==> src/rtl/uart_piso_tx_if.sv <==
// uart_piso_tx_if -- bus bundle between a byte source and the UART transmitter.
//   baud_tick   : one-clk pulse per bit period (source -> transmitter)
//   send        : request to hand data_in over this cycle
//   data_in     : payload word, DATA_W bits, sent LSB first
//   ready       : transmitter holding register is empty
//   data_tx     : serial line, idle high
//   active_flag : a frame is on the line
//   done_flag   : one-clk pulse at the end of each frame
interface uart_piso_tx_if #(
  parameter int DATA_W = 8
);
  logic              baud_tick;
  logic              send;
  logic [DATA_W-1:0] data_in;
  logic              ready;
  logic              data_tx;
  logic              active_flag;
  logic              done_flag;

  modport master (
    output baud_tick, send, data_in,
    input  ready, data_tx, active_flag, done_flag
  );

  modport slave (
    input  baud_tick, send, data_in,
    output ready, data_tx, active_flag, done_flag
  );
endinterface

==> src/rtl/uart_piso_tx.sv <==
// uart_piso_tx -- parallel-in serial-out UART transmitter with a one-word
// holding register, optional parity and one or two stop bits.
// Ports:
//   clk   : single clock, all state changes on the rising edge
//   reset : synchronous, active-high; returns the line to idle high
//   bus   : uart_piso_tx_if.slave (baud_tick, send, data_in in;
//           ready, data_tx, active_flag, done_flag out)
// Frame: start(0), DATA_W data bits LSB first, parity (if enabled),
// STOP_BITS stop bits (1). Every bit boundary falls on a baud_tick cycle.
module uart_piso_tx #(
  parameter int DATA_W      = 8,
  parameter int PARITY_MODE = 1,
  parameter int STOP_BITS   = 1
) (
  input  logic         clk,
  input  logic         reset,
  uart_piso_tx_if.slave bus
);

  if (DATA_W < 5 || DATA_W > 9) begin : g_bad_data_w
    $error("uart_piso_tx: DATA_W must be in 5..9");
  end
  if (PARITY_MODE < 0 || PARITY_MODE > 2) begin : g_bad_parity
    $error("uart_piso_tx: PARITY_MODE must be 0, 1 or 2");
  end
  if (STOP_BITS < 1 || STOP_BITS > 2) begin : g_bad_stop
    $error("uart_piso_tx: STOP_BITS must be 1 or 2");
  end

  localparam logic [3:0] LAST_DATA  = 4'(DATA_W - 1);
  localparam logic [3:0] LAST_STOP  = 4'(STOP_BITS - 1);
  localparam bit         HAS_PARITY = (PARITY_MODE != 0);
  localparam bit         ODD_PARITY = (PARITY_MODE == 2);

  typedef enum logic [2:0] {IDLE, START, DATA, PARITY, STOP} state_t;

  state_t            state, state_n;
  logic [3:0]        bit_cnt, bit_cnt_n;
  logic              hold_full, hold_full_n;
  logic              tx, tx_n;
  logic              active, active_n;
  logic              done, done_n;
  logic [DATA_W-1:0] hold_data, hold_data_n;
  logic              hold_par, hold_par_n;
  logic [DATA_W-1:0] shift, shift_n;
  logic              par, par_n;
  logic              accept;
  logic              load;

  function automatic logic calc_parity(input logic [DATA_W-1:0] d);
    return (^d) ^ ODD_PARITY;
  endfunction

  always_comb begin
    state_n     = state;
    bit_cnt_n   = bit_cnt;
    hold_full_n = hold_full;
    tx_n        = tx;
    active_n    = active;
    done_n      = 1'b0;
    hold_data_n = hold_data;
    hold_par_n  = hold_par;
    shift_n     = shift;
    par_n       = par;
    load        = 1'b0;
    // accept needs an empty holding register and load needs a full one,
    // so the two can never happen in the same cycle.
    accept      = bus.send && !hold_full;

    if (bus.baud_tick) begin
      case (state)
        IDLE: begin
          if (hold_full) begin
            load     = 1'b1;
            tx_n     = 1'b0;
            active_n = 1'b1;
            state_n  = START;
          end
        end
        START: begin
          tx_n      = shift[0];
          shift_n   = shift >> 1;
          bit_cnt_n = 4'd0;
          state_n   = DATA;
        end
        DATA: begin
          // bit_cnt indexes the data bit currently on the line
          if (bit_cnt == LAST_DATA) begin
            bit_cnt_n = 4'd0;
            if (HAS_PARITY) begin
              tx_n    = par;
              state_n = PARITY;
            end else begin
              tx_n    = 1'b1;
              state_n = STOP;
            end
          end else begin
            tx_n      = shift[0];
            shift_n   = shift >> 1;
            bit_cnt_n = bit_cnt + 4'd1;
          end
        end
        PARITY: begin
          tx_n      = 1'b1;
          bit_cnt_n = 4'd0;
          state_n   = STOP;
        end
        STOP: begin
          if (bit_cnt == LAST_STOP) begin
            done_n    = 1'b1;
            bit_cnt_n = 4'd0;
            if (hold_full) begin
              // back-to-back: next start bit follows the stop bit directly
              load    = 1'b1;
              tx_n    = 1'b0;
              state_n = START;
            end else begin
              tx_n     = 1'b1;
              active_n = 1'b0;
              state_n  = IDLE;
            end
          end else begin
            bit_cnt_n = bit_cnt + 4'd1;
          end
        end
        default: state_n = IDLE;
      endcase
    end

    if (load) begin
      shift_n     = hold_data;
      par_n       = hold_par;
      hold_full_n = 1'b0;
    end
    if (accept) begin
      hold_data_n = bus.data_in;
      hold_par_n  = calc_parity(bus.data_in);
      hold_full_n = 1'b1;
    end
  end

  // Register stage: control state is reset, payload registers are not.
  always_ff @(posedge clk) begin
    if (reset) begin
      state     <= IDLE;
      bit_cnt   <= 4'd0;
      hold_full <= 1'b0;
      tx        <= 1'b1;
      active    <= 1'b0;
      done      <= 1'b0;
    end else begin
      state     <= state_n;
      bit_cnt   <= bit_cnt_n;
      hold_full <= hold_full_n;
      tx        <= tx_n;
      active    <= active_n;
      done      <= done_n;
    end
    hold_data <= hold_data_n;
    hold_par  <= hold_par_n;
    shift     <= shift_n;
    par       <= par_n;
  end

  assign bus.ready       = !hold_full;
  assign bus.data_tx     = tx;
  assign bus.active_flag = active;
  assign bus.done_flag   = done;

endmodule

==> src/flat_wrapper.sv <==
// flat-port wrapper written by rule: the top's interface ports become plain ports
module uart_piso_tx_flat 
#(
  parameter int DATA_W      = 8,
  parameter int PARITY_MODE = 1,
  parameter int STOP_BITS   = 1
)
  (clk, reset, bus_baud_tick, bus_send, bus_data_in, bus_ready, bus_data_tx, bus_active_flag, bus_done_flag);
  uart_piso_tx_if #(.DATA_W(DATA_W)) bus_i ();
  input  logic clk;
  input  logic reset;
  input wire logic [$bits(bus_i.baud_tick)-1:0] bus_baud_tick;
  input wire logic [$bits(bus_i.send)-1:0] bus_send;
  input wire logic [$bits(bus_i.data_in)-1:0] bus_data_in;
  output wire logic [$bits(bus_i.ready)-1:0] bus_ready;
  output wire logic [$bits(bus_i.data_tx)-1:0] bus_data_tx;
  output wire logic [$bits(bus_i.active_flag)-1:0] bus_active_flag;
  output wire logic [$bits(bus_i.done_flag)-1:0] bus_done_flag;
  assign bus_i.baud_tick = bus_baud_tick;
  assign bus_i.send = bus_send;
  assign bus_i.data_in = bus_data_in;
  assign bus_ready = bus_i.ready;
  assign bus_data_tx = bus_i.data_tx;
  assign bus_active_flag = bus_i.active_flag;
  assign bus_done_flag = bus_i.done_flag;
  uart_piso_tx #(.DATA_W(DATA_W), .PARITY_MODE(PARITY_MODE), .STOP_BITS(STOP_BITS)) u_core (.clk(clk), .reset(reset), .bus(bus_i));
endmodule
==> config.mk <==
export PLATFORM = asap7
export DESIGN_NAME = uart_piso_tx_flat
export DESIGN_NICKNAME = d
export VERILOG_FILES = /design/src/rtl/uart_piso_tx_if.sv /design/src/rtl/uart_piso_tx.sv /design/src/flat_wrapper.sv
export SDC_FILE = /design/constraint.sdc
export NUM_CORES = 1
export LEC_CHECK = 0
export BUFFER_PORTS_ARGS = -buffer_cell BUFx4_ASAP7_75t_R
export CAP_MARGIN = 15
export CELL_PAD_IN_SITES_DETAIL_PLACEMENT = 1
export CELL_PAD_IN_SITES_GLOBAL_PLACEMENT = 1
export CORE_ASPECT_RATIO = 1.75
export CORE_UTILIZATION = 30
export CORNER = WC
export CTS_BUF_LIST = BUFx2_ASAP7_75t_R BUFx4_ASAP7_75t_R BUFx8_ASAP7_75t_R
export CTS_CLUSTER_SIZE = 16
export DETAILED_ROUTE_END_ITERATION = 16
export HOLD_SLACK_MARGIN = 2.0
export PLACE_DENSITY = 0.56
export SLEW_MARGIN = 40
export SYNTH_ARGS = -nofsm -noshare
export SYNTH_HDL_FRONTEND = slang
export SYNTH_SLANG_ARGS = --single-unit
==> constraint.sdc <==
# times in ps, capacitances in fF
create_clock -name clk -period 540 [get_ports clk]
set_clock_uncertainty 15 [all_clocks]
set_input_delay 27 -clock clk [delete_from_list [all_inputs] [get_ports clk]]
set_output_delay 27 -clock clk [all_outputs]
set_load 0.5 [all_outputs]
* Word-level counts from Yosys, hierarchy flattened
Index checks and enable logic that the tools add are counted.
** Word-level totals
- ROM bits :: 0
- Register bits :: 29
- Memory bits (writable) :: 0
- Word-level logic and storage cells :: 69
- Memories kept :: 0
- Latch bits :: 0
** Cells by class
- $mul :: 0
- Reduce and logical (&&, ||, !) cells :: 18
- Add/subtract/negate cells :: 1
- Shift-type cells :: 0
- Magnitude comparators :: 0
- Equality and inequality tests :: 10
- Bitwise operators :: 2
- Divide/modulo/power cells :: 0
- Multiplexer cells :: 28
** Operators with widths (number)
- $mux W8 :: 3
- $pmux W8 S2 :: 1
- $pmux W3 S5 :: 1
- $mux W1 :: 14
- $pmux W4 S3 :: 1
- $mux W3 :: 3
- $mux W4 :: 2
- $reduce_and A4 Y1 :: 2
- $reduce_xor A8 Y1 :: 1
- $eq A3 B2 Y1 const B :: 2
- $ne A2 B1 Y1 const B :: 3
- $reduce_bool A2 Y1 :: 3
- $reduce_bool A3 Y1 :: 2
- $pmux W1 S5 :: 1
- $reduce_and A5 Y1 :: 1
- $reduce_bool A5 Y1 :: 1
- $add A4 B1 Y4 const B :: 1
- $eq A4 B3 Y1 const B :: 1
- $logic_not A4 Y1 :: 1
- $pmux W1 S2 :: 2
- $eq A3 B1 Y1 const B :: 1
- $eq A3 B3 Y1 const B :: 1
- $logic_not A3 Y1 :: 1
- $ne A3 B2 Y1 const B :: 1
- other kinds (8) :: 9

* Longest topological paths before layout
Gate-level depths: netlist (run 1).
- Depth after elaboration :: 6
- Mapped depth :: 7
- Mapped depth without buffers :: 4

* Least setup slack after synthesis (run 1)
Ideal clock, no wire load.
- Path kind :: register -> register
- Start :: register u_core.bit_cnt[0]
- End :: register u_core.shift[7]
- Arrival time :: 353.8 ps
- Path buffers :: 2
- Setup slack :: 141.4 ps
- Cell stages (with the launch flop) :: 7
- Cell sequence :: DFFHQNx1 > OR3x1 > OR4x1 > BUFx6f > AO21x1 > BUFx6f > OAI22x1
** On the way
- Cells in the longest elaborated chain, start to end :: 6
- Elaborated cells on any way between the ends :: 10
- Classes of those cells :: 2 x eq/ne; 4 x mux; 4 x reduce/logical
** Ends and longest elaborated chain
- from (decl) :: line uart_piso_tx.sv:38 : logic [3:0] bit_cnt, bit_cnt_n;
- from (signal assigned) :: line uart_piso_tx.sv:153 : bit_cnt <= bit_cnt_n;
- $logic_not A4 Y1 :: line uart_piso_tx.sv:109 : if (bit_cnt == LAST_STOP) begin
- $mux W1 :: line uart_piso_tx.sv:109
- $pmux W1 S2 :: line uart_piso_tx.sv:71 : case (state)
- $mux W1 :: line uart_piso_tx.sv:70 : if (bus.baud_tick) begin
- $ne A3 B2 Y1 (no line), or another cell as far along
- $reduce_and A3 Y1 (no line)
- to (signal assigned) :: line uart_piso_tx.sv:161 : shift <= shift_n;
- to (decl) :: line uart_piso_tx.sv:45 : logic [DATA_W-1:0] shift, shift_n;
Parallel ways exist; a longest one is shown, timed or not.
A chain may end at the register's enable or synchronous reset.

* Worst setup path in the final report (run 1)
- Start :: register u_core.bit_cnt[0]
- End :: register u_core.shift[5]
The elaborated chain is that of the path after synthesis.

==> summary.txt, run 1 <==
Setup path
  – Beginning of the critical path: u_core.bit_cnt[0]
  – Path type of the worst setup path: flop to flop
  – Startpoint of the worst register-to-register path: u_core.bit_cnt[0]
  – Maximum fanout encountered on the critical timing path: 24
  – Worst setup path end: u_core.shift[5]
  – Required time at the worst-slack endpoint: 582 ps
  – Reg-to-reg slack, setup: 77 ps
  – Worst setup SP type: flop
  – Worst Path Arrival: 505 ps
  – Number of cells on the worst reg-to-reg path: 5
  – Worst r2r dst: u_core.shift[5]
  – Worst Setup End Kind: flop

Placed design
  – Routability congestion estimate: 0.534
  – Worst slack at placement: 75.9 ps
  – Post-detailed-placement half-perimeter wirelength: 372 um
  – Placed inst area: ~28 um^2
  – IO buf count: 15

Cells and area
  – Nets: 222
  – Area of all placed cells without fillers: 30.0 um^2
  – Area of the multi-input gates: roughly 14 um^2
  – Most common cell after layout, fill and taps aside: DFFHQNx1
  – Proportion of layout cells with a drive suffix above 1: 0.450
  – Ant diodes: 0
  – Area grow syn2layout: 21.0%
  – Register area: 8.46 um^2
  – Commonest cells after routing, fill and taps aside: 29 x DFFHQNx1, 22 x NAND2x1, 21 x INVx1, 21 x BUFx2, 20 x BUFx4
  – # fillers: 487

Clocking
  – Number of sinks handled by clock tree synthesis: 29
  – Maximum number of buffers from clock root to sink: 2
  – Clock tree root buffer cell: BUFx4
  – H-Tree Depth: 2
  – CTS tree: done
  – Worst-path clk slew: 29 ps
  – Clock Latency Late Sink: 77 ps
  – CTS Buf Count: 5
  – Total of cells resized after clock tree synthesis: 0

Route
  – Routed WL per cell: 1.56 um
  – Drc violations: 0
  – Post-route ant nets: 0
  – Routed wire length: 465 um
  – Length of routed M3 wiring: 275 um
  – Routed length on M4: 19 um
  – WL M2: between 150 and 200 um
  – Ratio of routed vias to standard cells: 5.34
  – Violation count after the first detailed-route iteration: 7
  – Number of vias after detailed routing: 1596
  – First-pass iteration count of the detailed router: 2

Die
  – Io pins: 16
  – Y dimension of the die: between 10 and 15 um
  – Std-Cell Rows: 44
  – Effective utilization at floorplan: 0.307
  – Die ar.: 125 um^2
  – Core Box Area: 80.8 um^2
  – Die boundary width: 8.88 um

Power and ir drop
  – Int Pwr: around 0.00013 W
  – Fraction of power consumed by the clock network: 0.204
  – Peak supply drop: between 1 and 1.5 mV
  – Seq pwr share: 0.441
  – Reported leakage power: 324 nW
  – PwrDens: slightly above 6000 nW/um^2
  – Relative contribution of combinational cells to total power: 0.355
  – Fraction of power spent switching nets: 0.310
  – NetSw: 0.0000564 W

STA
  – Slack of the critical path: around 77 ps
  – Worst rel slew slack: 0.530
  – Final min period: roughly 460 ps
  – Period utilization: 0.857
  – Total Neg Setup Slack: 0 ps
  – Setup repair after global routing missed its margin: no
  – Final hold vios: 0
  – Actual transition at the worst max-transition pin: 151 ps
  – Highest achievable clock rate: roughly 2.2 GHz
  – Max Slew Vio Count: 0
  – Final count of negative-setup-slack endpoints: 0

Hold path
  – Hold Path Origin: bus_baud_tick
  – Hold crit path type: input port to flop

Yosys
  – Average cell area after synthesis: 0.139 um^2
  – Post-synth design cell area: 24.8 um^2
  – Count of distinct cell types in the synthesized netlist: 33
  – Synth Warn #: 1
  – Sequential share of the synthesized area: 0.341
  – Post-synthesis cell count: ~180
  – Post-Synthesis Net Count: 191
  – Total of flip-flops plus latches after synthesis: 29

Job
  – Max-cap violations: 0

Run status
  – Run status: finished, final reports clean

Global routing
  – Number of global-route vias before repair: around 1700
  – Wire length of the first global-routing pass: 764 um
  – Total overflow reported by the global router: 0
  – Largest net degree at the start of global routing: 25
  – All-layer global routing usage: 0.0497
## synthesized netlist by cell type (all sizes together)
cell type,count,area share
AO21,5,0.018
OR3,3,0.011
AND3,6,0.021
DFFHQN,29,0.34
XNOR2,8,0.052
OA31,1,0.0088
AOI21,4,0.019
OAI22,1,0.0059
NAND2,22,0.078
OR4,4,0.018
AND4,3,0.013
NAND3,1,0.0065
AOI211,10,0.070
BUF,13,0.054
AND5,3,0.014
AO211,1,0.0094
INV,21,0.037
OAI21,3,0.014
OA33,1,0.0059
OR5,1,0.0047
OA21,14,0.058
OA211,2,0.0094
NOR2,2,0.0070
NOR3,1,0.0065
XOR2,1,0.0065
OR2,8,0.028
AO31,8,0.075
AND2,3,0.011
## cell families (layout without fill, tap and decap cells)
logic type	Yosys count	in the layout	share of synthesized area
simple gates	57	57	0.217
compound gates	50	50	0.293
flops	29	29	0.341
xor+xnor	9	9	0.0581
buf+inv	34	66	0.0910
## critical path, stage by stage, from the launching register on
cell and delay [ps]:
DFFHQNx1 115, AND4x2 83, OA211x2 49, BUFx2 88, OR2x2 60, AO31x2 31
## worst min path at each step
stage,to,slack [ps],cells past startpoint
finish,u_core.bit_cnt[3],8,3
global route,u_core.hold_data[1],5,3
CTS,u_core.bit_cnt[3],7,3
detailed placement,u_core.state[1],52,2
global placement,u_core.state[1],51,2
floorplan,u_core.hold_data[0],29,1
## layout make-up
cell class,instances,area share
flip-flops and latches,29,0.281
repair buffers,37,0.105
clock buffers,7,0.0252
multi-input cells,116,0.470
clock inverters,1,0.00243
well taps,88,0.0854
inverters,21,0.0306
## metal layers
metal | track usage | share of wire
M5 | 0.0213 | 0.039
M4 | 0.0161 | 0.041
M7 | 0 | 0
M2 | 0.0785 | 0.33
M3 | 0.122 | 0.59
M6 | 0 | 0
## metrics by stage
step	hold WS [ps]	power (W)	cells	utilization
after floorplan	29.1	0.000138	179	-
after global placement	51.0	0.000144	276	0.348
after detailed placement	51.5	0.000146	278	0.350
after CTS	6.56	0.000184	299	0.372
after global routing	5.13	0.000189	299	0.372
final	8.33	0.000182	299	0.372
## power groups by stage
stage / registers, W / clock network, W / logic [W]
2_1_floorplan: 0.0000799 / 0 / 0.0000581
3_3_place_gp: 0.0000821 / 0 / 0.0000621
3_5_place_dp: 0.0000822 / 0 / 0.0000635
4_1_cts: 0.0000805 / 0.0000382 / 0.0000655
5_1_grt: 0.0000811 / 0.0000398 / 0.0000683
6_report: 0.0000803 / 0.0000372 / 0.0000647
## state kept, by name, summed over array words and instances (netlist names)
signal / count
u_core.bus.active_flag: 1
u_core.hold_par: 1
u_core.state: 3
u_core.hold_data: 8
u_core.par: 1
u_core.bit_cnt: 4
u_core.shift: 8
u_core.bus.data_tx: 1
u_core.bus.done_flag: 1
u_core.hold_full: 1
## repair_timing
| action | 4_1_cts | 5_1_grt |
|---|---|---|
| hold endpoints to repair | 12 | 0 |
| hold buffers | 13 | 0 |
| setup buffers | 0 | 0 |
(Power assumes the default switching activity.)
==> run 2: changes to the inputs <==
--- a/config.mk
+++ b/config.mk
@@ -5,7 +5,7 @@
 export SDC_FILE = /design/constraint.sdc
 export NUM_CORES = 1
 export LEC_CHECK = 0
-export BUFFER_PORTS_ARGS = -buffer_cell BUFx4_ASAP7_75t_R
+export BUFFER_PORTS_ARGS = -buffer_cell BUFx2_ASAP7_75t_R
 export CAP_MARGIN = 15
 export CELL_PAD_IN_SITES_DETAIL_PLACEMENT = 1
 export CELL_PAD_IN_SITES_GLOBAL_PLACEMENT = 1
==> run 2 against run 1 <==
Compared with the run above: die area is the same; worst hold slack gained 6.7 ps; first-iteration DRC count grew 29%; final cell count grew 3.3%; register-to-register slack lost 3 ps; count of clock-buffer cells in the layout is the same; clock power grew 11%; sequential power is essentially flat; critical path depth is the same; sequential share of layout area shrank 0.35 points; global-route usage grew 0.38 points; critical endpoint unchanged; largest cell class unchanged.
==> summary.txt, run 2 (synthesized netlist as in run 1, its figures left out) <==
Global routing
  – Global routing M2 resource utilization: 0.0819
  – Grt peak-use layer: M3
  – Largest net degree at the start of global routing: 25
  – Number of global-route vias before repair: 1790
  – Wire length of the first global-routing pass: 815 um
  – Routing usage on M3: 0.129
  – All-layer global routing usage: 0.0535
  – Total overflow reported by the global router: 0
  – M4 Track Usage GR: 0.0181

Setup path
  – Required time at the worst-slack endpoint: 585 ps
  – Delay contributed by the slowest stage of the critical path: 116 ps
  – Startpoint of the worst register-to-register path: u_core.bit_cnt[0]
  – Worst r2r dst: u_core.shift[5]
  – Max stage delay cell, worst path: DFFHQNx1
  – Cells along the critical path: AND4x2 -> OA211x2 -> BUFx2 -> OR2x2 -> AO31x2
  – Cell class contributing the biggest share of worst-path delay: simple AND/OR/NAND/NOR gates
  – Worst Setup End Kind: flop
  – Maximum fanout encountered on the critical timing path: 24
  – Number of cells on the worst reg-to-reg path: 5
  – Path type of the worst setup path: flop to flop
  – Reg-to-reg slack, setup: between 70 and 80 ps
  – Worst setup SP type: flop
  – Worst Path Arrival: 511 ps
  – Crit path buf inv count: 1

STA
  – Final min period: about 470 ps
  – Final count of negative-setup-slack endpoints: 0
  – Highest achievable clock rate: 2.14 GHz
  – Setup repair after global routing missed its margin: no
  – Actual transition at the worst max-transition pin: approximately 150 ps
  – Max Slew Vio Count: 0
  – Period utilization: 0.863
  – Final hold vios: 0
  – Worst rel slew slack: 0.529
  – Total Neg Setup Slack: 0 ps

Clocking
  – CTS Buf Count: 5
  – Maximum number of buffers from clock root to sink: 2
  – H-Tree Depth: 2
  – Clock tree root buffer cell: BUFx4
  – CTS tree: done
  – Clock Latency Late Sink: 79 ps
  – Worst-path clk slew: slightly above 30 ps
  – Number of sinks handled by clock tree synthesis: 29

Power and ir drop
  – Post-layout total power: 0.000186 W
  – Reported leakage power: approximately 320 nW
  – PwrDens: 6130 nW/um^2
  – Peak supply drop: 1.27 mV

Route
  – Number of vias after detailed routing: 1688
  – Violation count after the first detailed-route iteration: 9
  – First-pass iteration count of the detailed router: 2
  – Routed wire length: 493 um
  – Post-route ant nets: 0
  – Drc violations: 0
  – Routed WL per cell: 1.60 um
  – Ratio of routed vias to standard cells: 5.46

Job
  – Max-cap violations: 0

Die
  – Y dimension of the die: 14.0 um
  – Die boundary width: 8.88 um
  – Std-Cell Rows: 44
  – Core Box Area: 80.8 um^2
  – Effective utilization at floorplan: 0.307
  – Die ar.: 125 um^2
  – Io pins: 16

Cells and area
  – Nets: 232
  – Area grow syn2layout: 22.5%
  – Proportion of layout cells with a drive suffix above 1: 0.475
  – Most common cell after layout, fill and taps aside: BUFx2
  – Commonest cells after routing, fill and taps aside: 45 x BUFx2, 29 x DFFHQNx1, 22 x NAND2x1, 21 x INVx1, 14 x OA21x2
  – Ant diodes: 0
  – Leading registers by flop count: u_core.hold_data (8), u_core.shift (8), u_core.bit_cnt (4)

Placed design
  – Routability congestion estimate: 0.535
  – IO buf count: 15
  – Post-detailed-placement half-perimeter wirelength: 373 um

Run status
  – Run status: finished, final reports clean

Hold path
  – Worst hold stages: 4
  – Hold crit path type: input port to flop
  – Hold Path Origin: bus_send
  – Worst hold path endpoint: u_core.hold_data[6]
## run 2: repair_timing
item / 4_1_cts / 5_1_grt
hold buffers: 23 / 0
hold endpoints to repair: 13 / 0
endpoints found under the setup margin: 0 / 0
resized for setup: 0 / 0
setup buffers: 0 / 0
## run 2: routing by layer
layer / wire [um] / share of wire
M7: 0 / 0
M6: 0 / 0
M5: 21 / 0.043
M4: 23 / 0.047
M3: 290 / 0.59
M2: 158 / 0.32
## run 2: worst max path at each step
| stage | startpoint | end | cells past startpoint |
|---|---|---|---|
| 3_3_place_gp | u_core.bit_cnt[0] | u_core.shift[2] | 5 |
| 2_1_floorplan | u_core.bit_cnt[0] | u_core.shift[7] | 6 |
| 6_report | u_core.bit_cnt[0] | u_core.shift[5] | 5 |
| 3_5_place_dp | u_core.bit_cnt[0] | u_core.shift[2] | 5 |
| 4_1_cts | u_core.bit_cnt[0] | u_core.shift[5] | 5 |
| 5_1_grt | u_core.bit_cnt[0] | u_core.shift[7] | 5 |
## run 2: metrics by stage
stage	hold WS [ps]	util	instance area [um^2]	std cells	setup WS [ps]
floorplan	29.1	-	24.8	179	141
global placement	52.3	0.342	27.7	276	78.8
detailed placement	55.3	0.344	27.8	278	77.4
CTS	15.0	0.376	30.4	309	72.9
global route	16.3	0.376	30.4	309	52.4
finish	15.0	0.376	30.4	309	73.8
## run 2: worst register-to-register path: cells and delay by family (launching register included)
| family | cells | stage delay, ps |
|---|---|---|
| compound gates | 2 | 82 |
| simple gates | 2 | 148 |
| buf+inv | 1 | 87 |
| flops | 1 | 116 |
## run 2: cell type report
class                   instances  area, um^2
clock buffers                   7       0.860
clock inverters                 1      0.0583
fillers                       493        50.4
inverters                      21       0.919
multi-input cells             116        14.1
flip-flops and latches         29        8.46
well taps                      88        2.57
repair buffers                 47        3.46
## run 2: power by group
| group | internal, W | switching [W] | leakage (nW) |
|---|---|---|---|
| Combinational | 0.0000347 | 0.0000301 | 222 |
| Clock | 0.0000231 | 0.0000181 | 15.6 |
| Sequential | 0.0000704 | 0.00000978 | 85.0 |
| Total | 0.000128 | 0.0000579 | 322 |
==> run 3: changes to the inputs <==
--- a/config.mk
+++ b/config.mk
@@ -5,10 +5,9 @@
 export SDC_FILE = /design/constraint.sdc
 export NUM_CORES = 1
 export LEC_CHECK = 0
+export ABC_CLOCK_PERIOD_IN_PS = 470
 export BUFFER_PORTS_ARGS = -buffer_cell BUFx2_ASAP7_75t_R
 export CAP_MARGIN = 15
-export CELL_PAD_IN_SITES_DETAIL_PLACEMENT = 1
-export CELL_PAD_IN_SITES_GLOBAL_PLACEMENT = 1
 export CORE_ASPECT_RATIO = 1.75
 export CORE_UTILIZATION = 30
 export CORNER = WC
@@ -16,7 +15,7 @@
 export CTS_CLUSTER_SIZE = 16
 export DETAILED_ROUTE_END_ITERATION = 16
 export HOLD_SLACK_MARGIN = 2.0
-export PLACE_DENSITY = 0.56
+export PLACE_DENSITY = 0.48
 export SLEW_MARGIN = 40
 export SYNTH_ARGS = -nofsm -noshare
 export SYNTH_HDL_FRONTEND = slang
==> constraint.sdc (replaced) <==
# times in ps, capacitances in fF
create_clock -name clk -period 470 [get_ports clk]
set_clock_uncertainty 15 [all_clocks]
set_input_delay 23.5 -clock clk [delete_from_list [all_inputs] [get_ports clk]]
set_output_delay 23.5 -clock clk [all_outputs]
set_load 0.5 [all_outputs]
==> run 3 against run 2 <==
Compared with the run above: global-route usage decreased by 0.47 points; critical path type unchanged; worst hold slack improved by 4.6 ps; power increased by 8.9%; critical endpoint is now u_core.shift[2]; register-to-register slack got worse by 24 ps; sequential share of layout area increased by 0.38 points; setup slack got worse by 24 ps.
==> summary.txt, run 3 (synthesized netlist as in run 1, its figures left out) <==
Setup path
  – Reg-to-reg slack, setup: 49 ps
  – Worst Setup End Kind: flop
  – Startpoint of the worst register-to-register path: u_core.state[0]
  – Delay contributed by the slowest stage of the critical path: 125 ps
  – Worst r2r dst: u_core.shift[2]
  – Max stage delay cell, worst path: DFFHQNx1
  – Number of cells on the worst reg-to-reg path: 4
  – Worst setup SP type: flop
  – Path type of the worst setup path: flop to flop
  – Required time at the worst-slack endpoint: about 510 ps
  – Cells along the critical path: NAND2x1 -> AND4x1 -> AO21x1 -> AO31x2
  – Crit path buf inv count: 0
  – Worst Path Arrival: 465 ps
  – Cell class contributing the biggest share of worst-path delay: compound AO/OA/AOI/OAI gates
  – Maximum fanout encountered on the critical timing path: 10

Route
  – Routed wire length: about 450 um
  – WL M2: 155 um
  – Drc violations: 0
  – Routed WL per cell: between 1 and 1.5 um
  – Number of vias after detailed routing: around 1600
  – First-pass iteration count of the detailed router: 4
  – Post-route ant nets: 0
  – Ratio of routed vias to standard cells: 5.28
  – Length of routed M3 wiring: 248 um
  – Routed length on M4: roughly 21 um
  – Violation count after the first detailed-route iteration: 9

STA
  – Highest achievable clock rate: approximately 2.4 GHz
  – Actual transition at the worst max-transition pin: 147 ps
  – Setup repair after global routing missed its margin: no
  – Final min period: roughly 420 ps
  – Worst rel slew slack: 0.542
  – Total Neg Setup Slack: 0 ps
  – Final count of negative-setup-slack endpoints: 0
  – Final hold vios: 0
  – Period utilization: 0.895
  – Max Slew Vio Count: 0

Global routing
  – All-layer global routing usage: 0.0488
  – Number of global-route vias before repair: ~1600
  – Largest net degree at the start of global routing: 24
  – Total overflow reported by the global router: 0
  – Wire length of the first global-routing pass: 734 um

Cells and area
  – Area of all placed cells without fillers: 30.0 um^2
  – Leading registers by flop count: u_core.hold_data (8), u_core.shift (8), u_core.bit_cnt (4)
  – Nets: 229
  – Area grow syn2layout: 20.9%
  – Most common cell after layout, fill and taps aside: BUFx2
  – Final non-filler cell total: ~300
  – Fraction of the core area covered by cells at the end of the flow: 0.371
  – Proportion of layout cells with a drive suffix above 1: 0.468
  – Commonest cells after routing, fill and taps aside: 43 x BUFx2, 29 x DFFHQNx1, 22 x NAND2x1, 21 x INVx1, 14 x OA21x2
  – Ant diodes: 0
  – # fillers: between 400 and 500

Power and ir drop
  – Seq pwr share: 0.456
  – Post-layout total power: 0.000203 W
  – Fraction of power spent switching nets: 0.323
  – Reported leakage power: 317 nW
  – Relative contribution of combinational cells to total power: 0.356
  – Peak supply drop: 1.21 mV
  – Int Pwr: 0.000137 W
  – Fraction of power consumed by the clock network: 0.188
  – PwrDens: roughly 6800 nW/um^2
  – NetSw: about 0.000066 W

Hold path
  – Hold Path Origin: bus_data_in[1]
  – Worst hold path endpoint: u_core.hold_data[1]
  – Hold crit path type: input port to flop
  – Worst hold stages: 4

Clocking
  – Number of sinks handled by clock tree synthesis: 29
  – Clock tree root buffer cell: BUFx4
  – H-Tree Depth: 2
  – Total of cells resized after clock tree synthesis: 0
  – CTS tree: done
  – Worst-path clk slew: 30 ps
  – Setup repair bufs after CTS: 0
  – Maximum number of buffers from clock root to sink: 2
  – Clock Latency Late Sink: 80 ps
  – CTS Buf Count: 5

Job
  – Max-cap violations: 0

Die
  – Die boundary width: roughly 8.9 um
  – Core Box Area: 80.8 um^2
  – Effective utilization at floorplan: 0.307
  – Io pins: 16
  – Y dimension of the die: approximately 14 um
  – Die ar.: 125 um^2
  – Std-Cell Rows: 44

Placed design
  – Routability congestion estimate: 0.552
  – Post-detailed-placement half-perimeter wirelength: approximately 340 um
  – Placed inst area: 27.8 um^2
  – Placed Cells: roughly 280
  – IO buf count: 15

Run status
  – Run status: finished, final reports clean
run 3: cell types whose count changed in the layout (fill, tap and decap cells not counted), sizes merged:
cell and delta:
BUF -5, INV +2
run 3: cell type report:
class	instances	area (um^2)	share of cell area
clock buffers	5	0.510	0.0170
clock inverters	3	0.204	0.00680
inverters	21	0.919	0.0306
multi-input cells	116	14.1	0.470
flip-flops and latches	29	8.46	0.282
well taps	88	2.57	0.0855
repair buffers	44	3.25	0.108
run 3: stage by stage:
| stage | setup slack (ps) | hold slack, ps |
|---|---|---|
| 2_1_floorplan | 71.4 | 25.6 |
| 3_3_place_gp | 49.1 | 52.4 |
| 3_5_place_dp | 50.8 | 53.3 |
| 4_1_cts | 46.7 | 17.4 |
| 5_1_grt | 37.8 | 16.3 |
| 6_report | 49.3 | 19.6 |
run 3: how the worst max path moves through the flow:
stage,startpoint,endpoint,slack (ps),cells past startpoint
after detailed placement,u_core.bit_cnt[1],u_core.shift[3],51,4
final,u_core.state[0],u_core.shift[2],49,4
after global routing,u_core.state[0],u_core.shift[2],38,4
after CTS,u_core.bit_cnt[1],u_core.shift[2],47,4
after floorplan,u_core.bit_cnt[0],u_core.shift[7],71,6
after global placement,u_core.bit_cnt[1],u_core.shift[0],49,4
run 3: routing by layer:
metal / part of all wire / track usage
M4: 0.047 / 0.0188
M2: 0.35 / 0.0796
M7: 0 / 0
M3: 0.55 / 0.111
M6: 0 / 0
M5: 0.051 / 0.0264
run 3: tightest hold or removal path, stage by stage:
cell and delay, ps:
BUFx2 23, BUFx2 28, BUFx2 27, OA21x2 34
run 3: timing repair:
item,CTS,global route
hold endpoints to repair,13,0
setup endpoints to repair,0,0
hold buffers,21,0
run 3: power by group through the flow:
stage	combinational (W)	clock, W	sequential, W
after detailed placement	0.0000708	0	0.0000946
after global placement	0.0000702	0	0.0000949
after global routing	0.0000768	0.0000414	0.0000935
after floorplan	0.0000667	0	0.0000917
after CTS	0.0000731	0.0000395	0.0000927
final	0.0000723	0.0000382	0.0000925
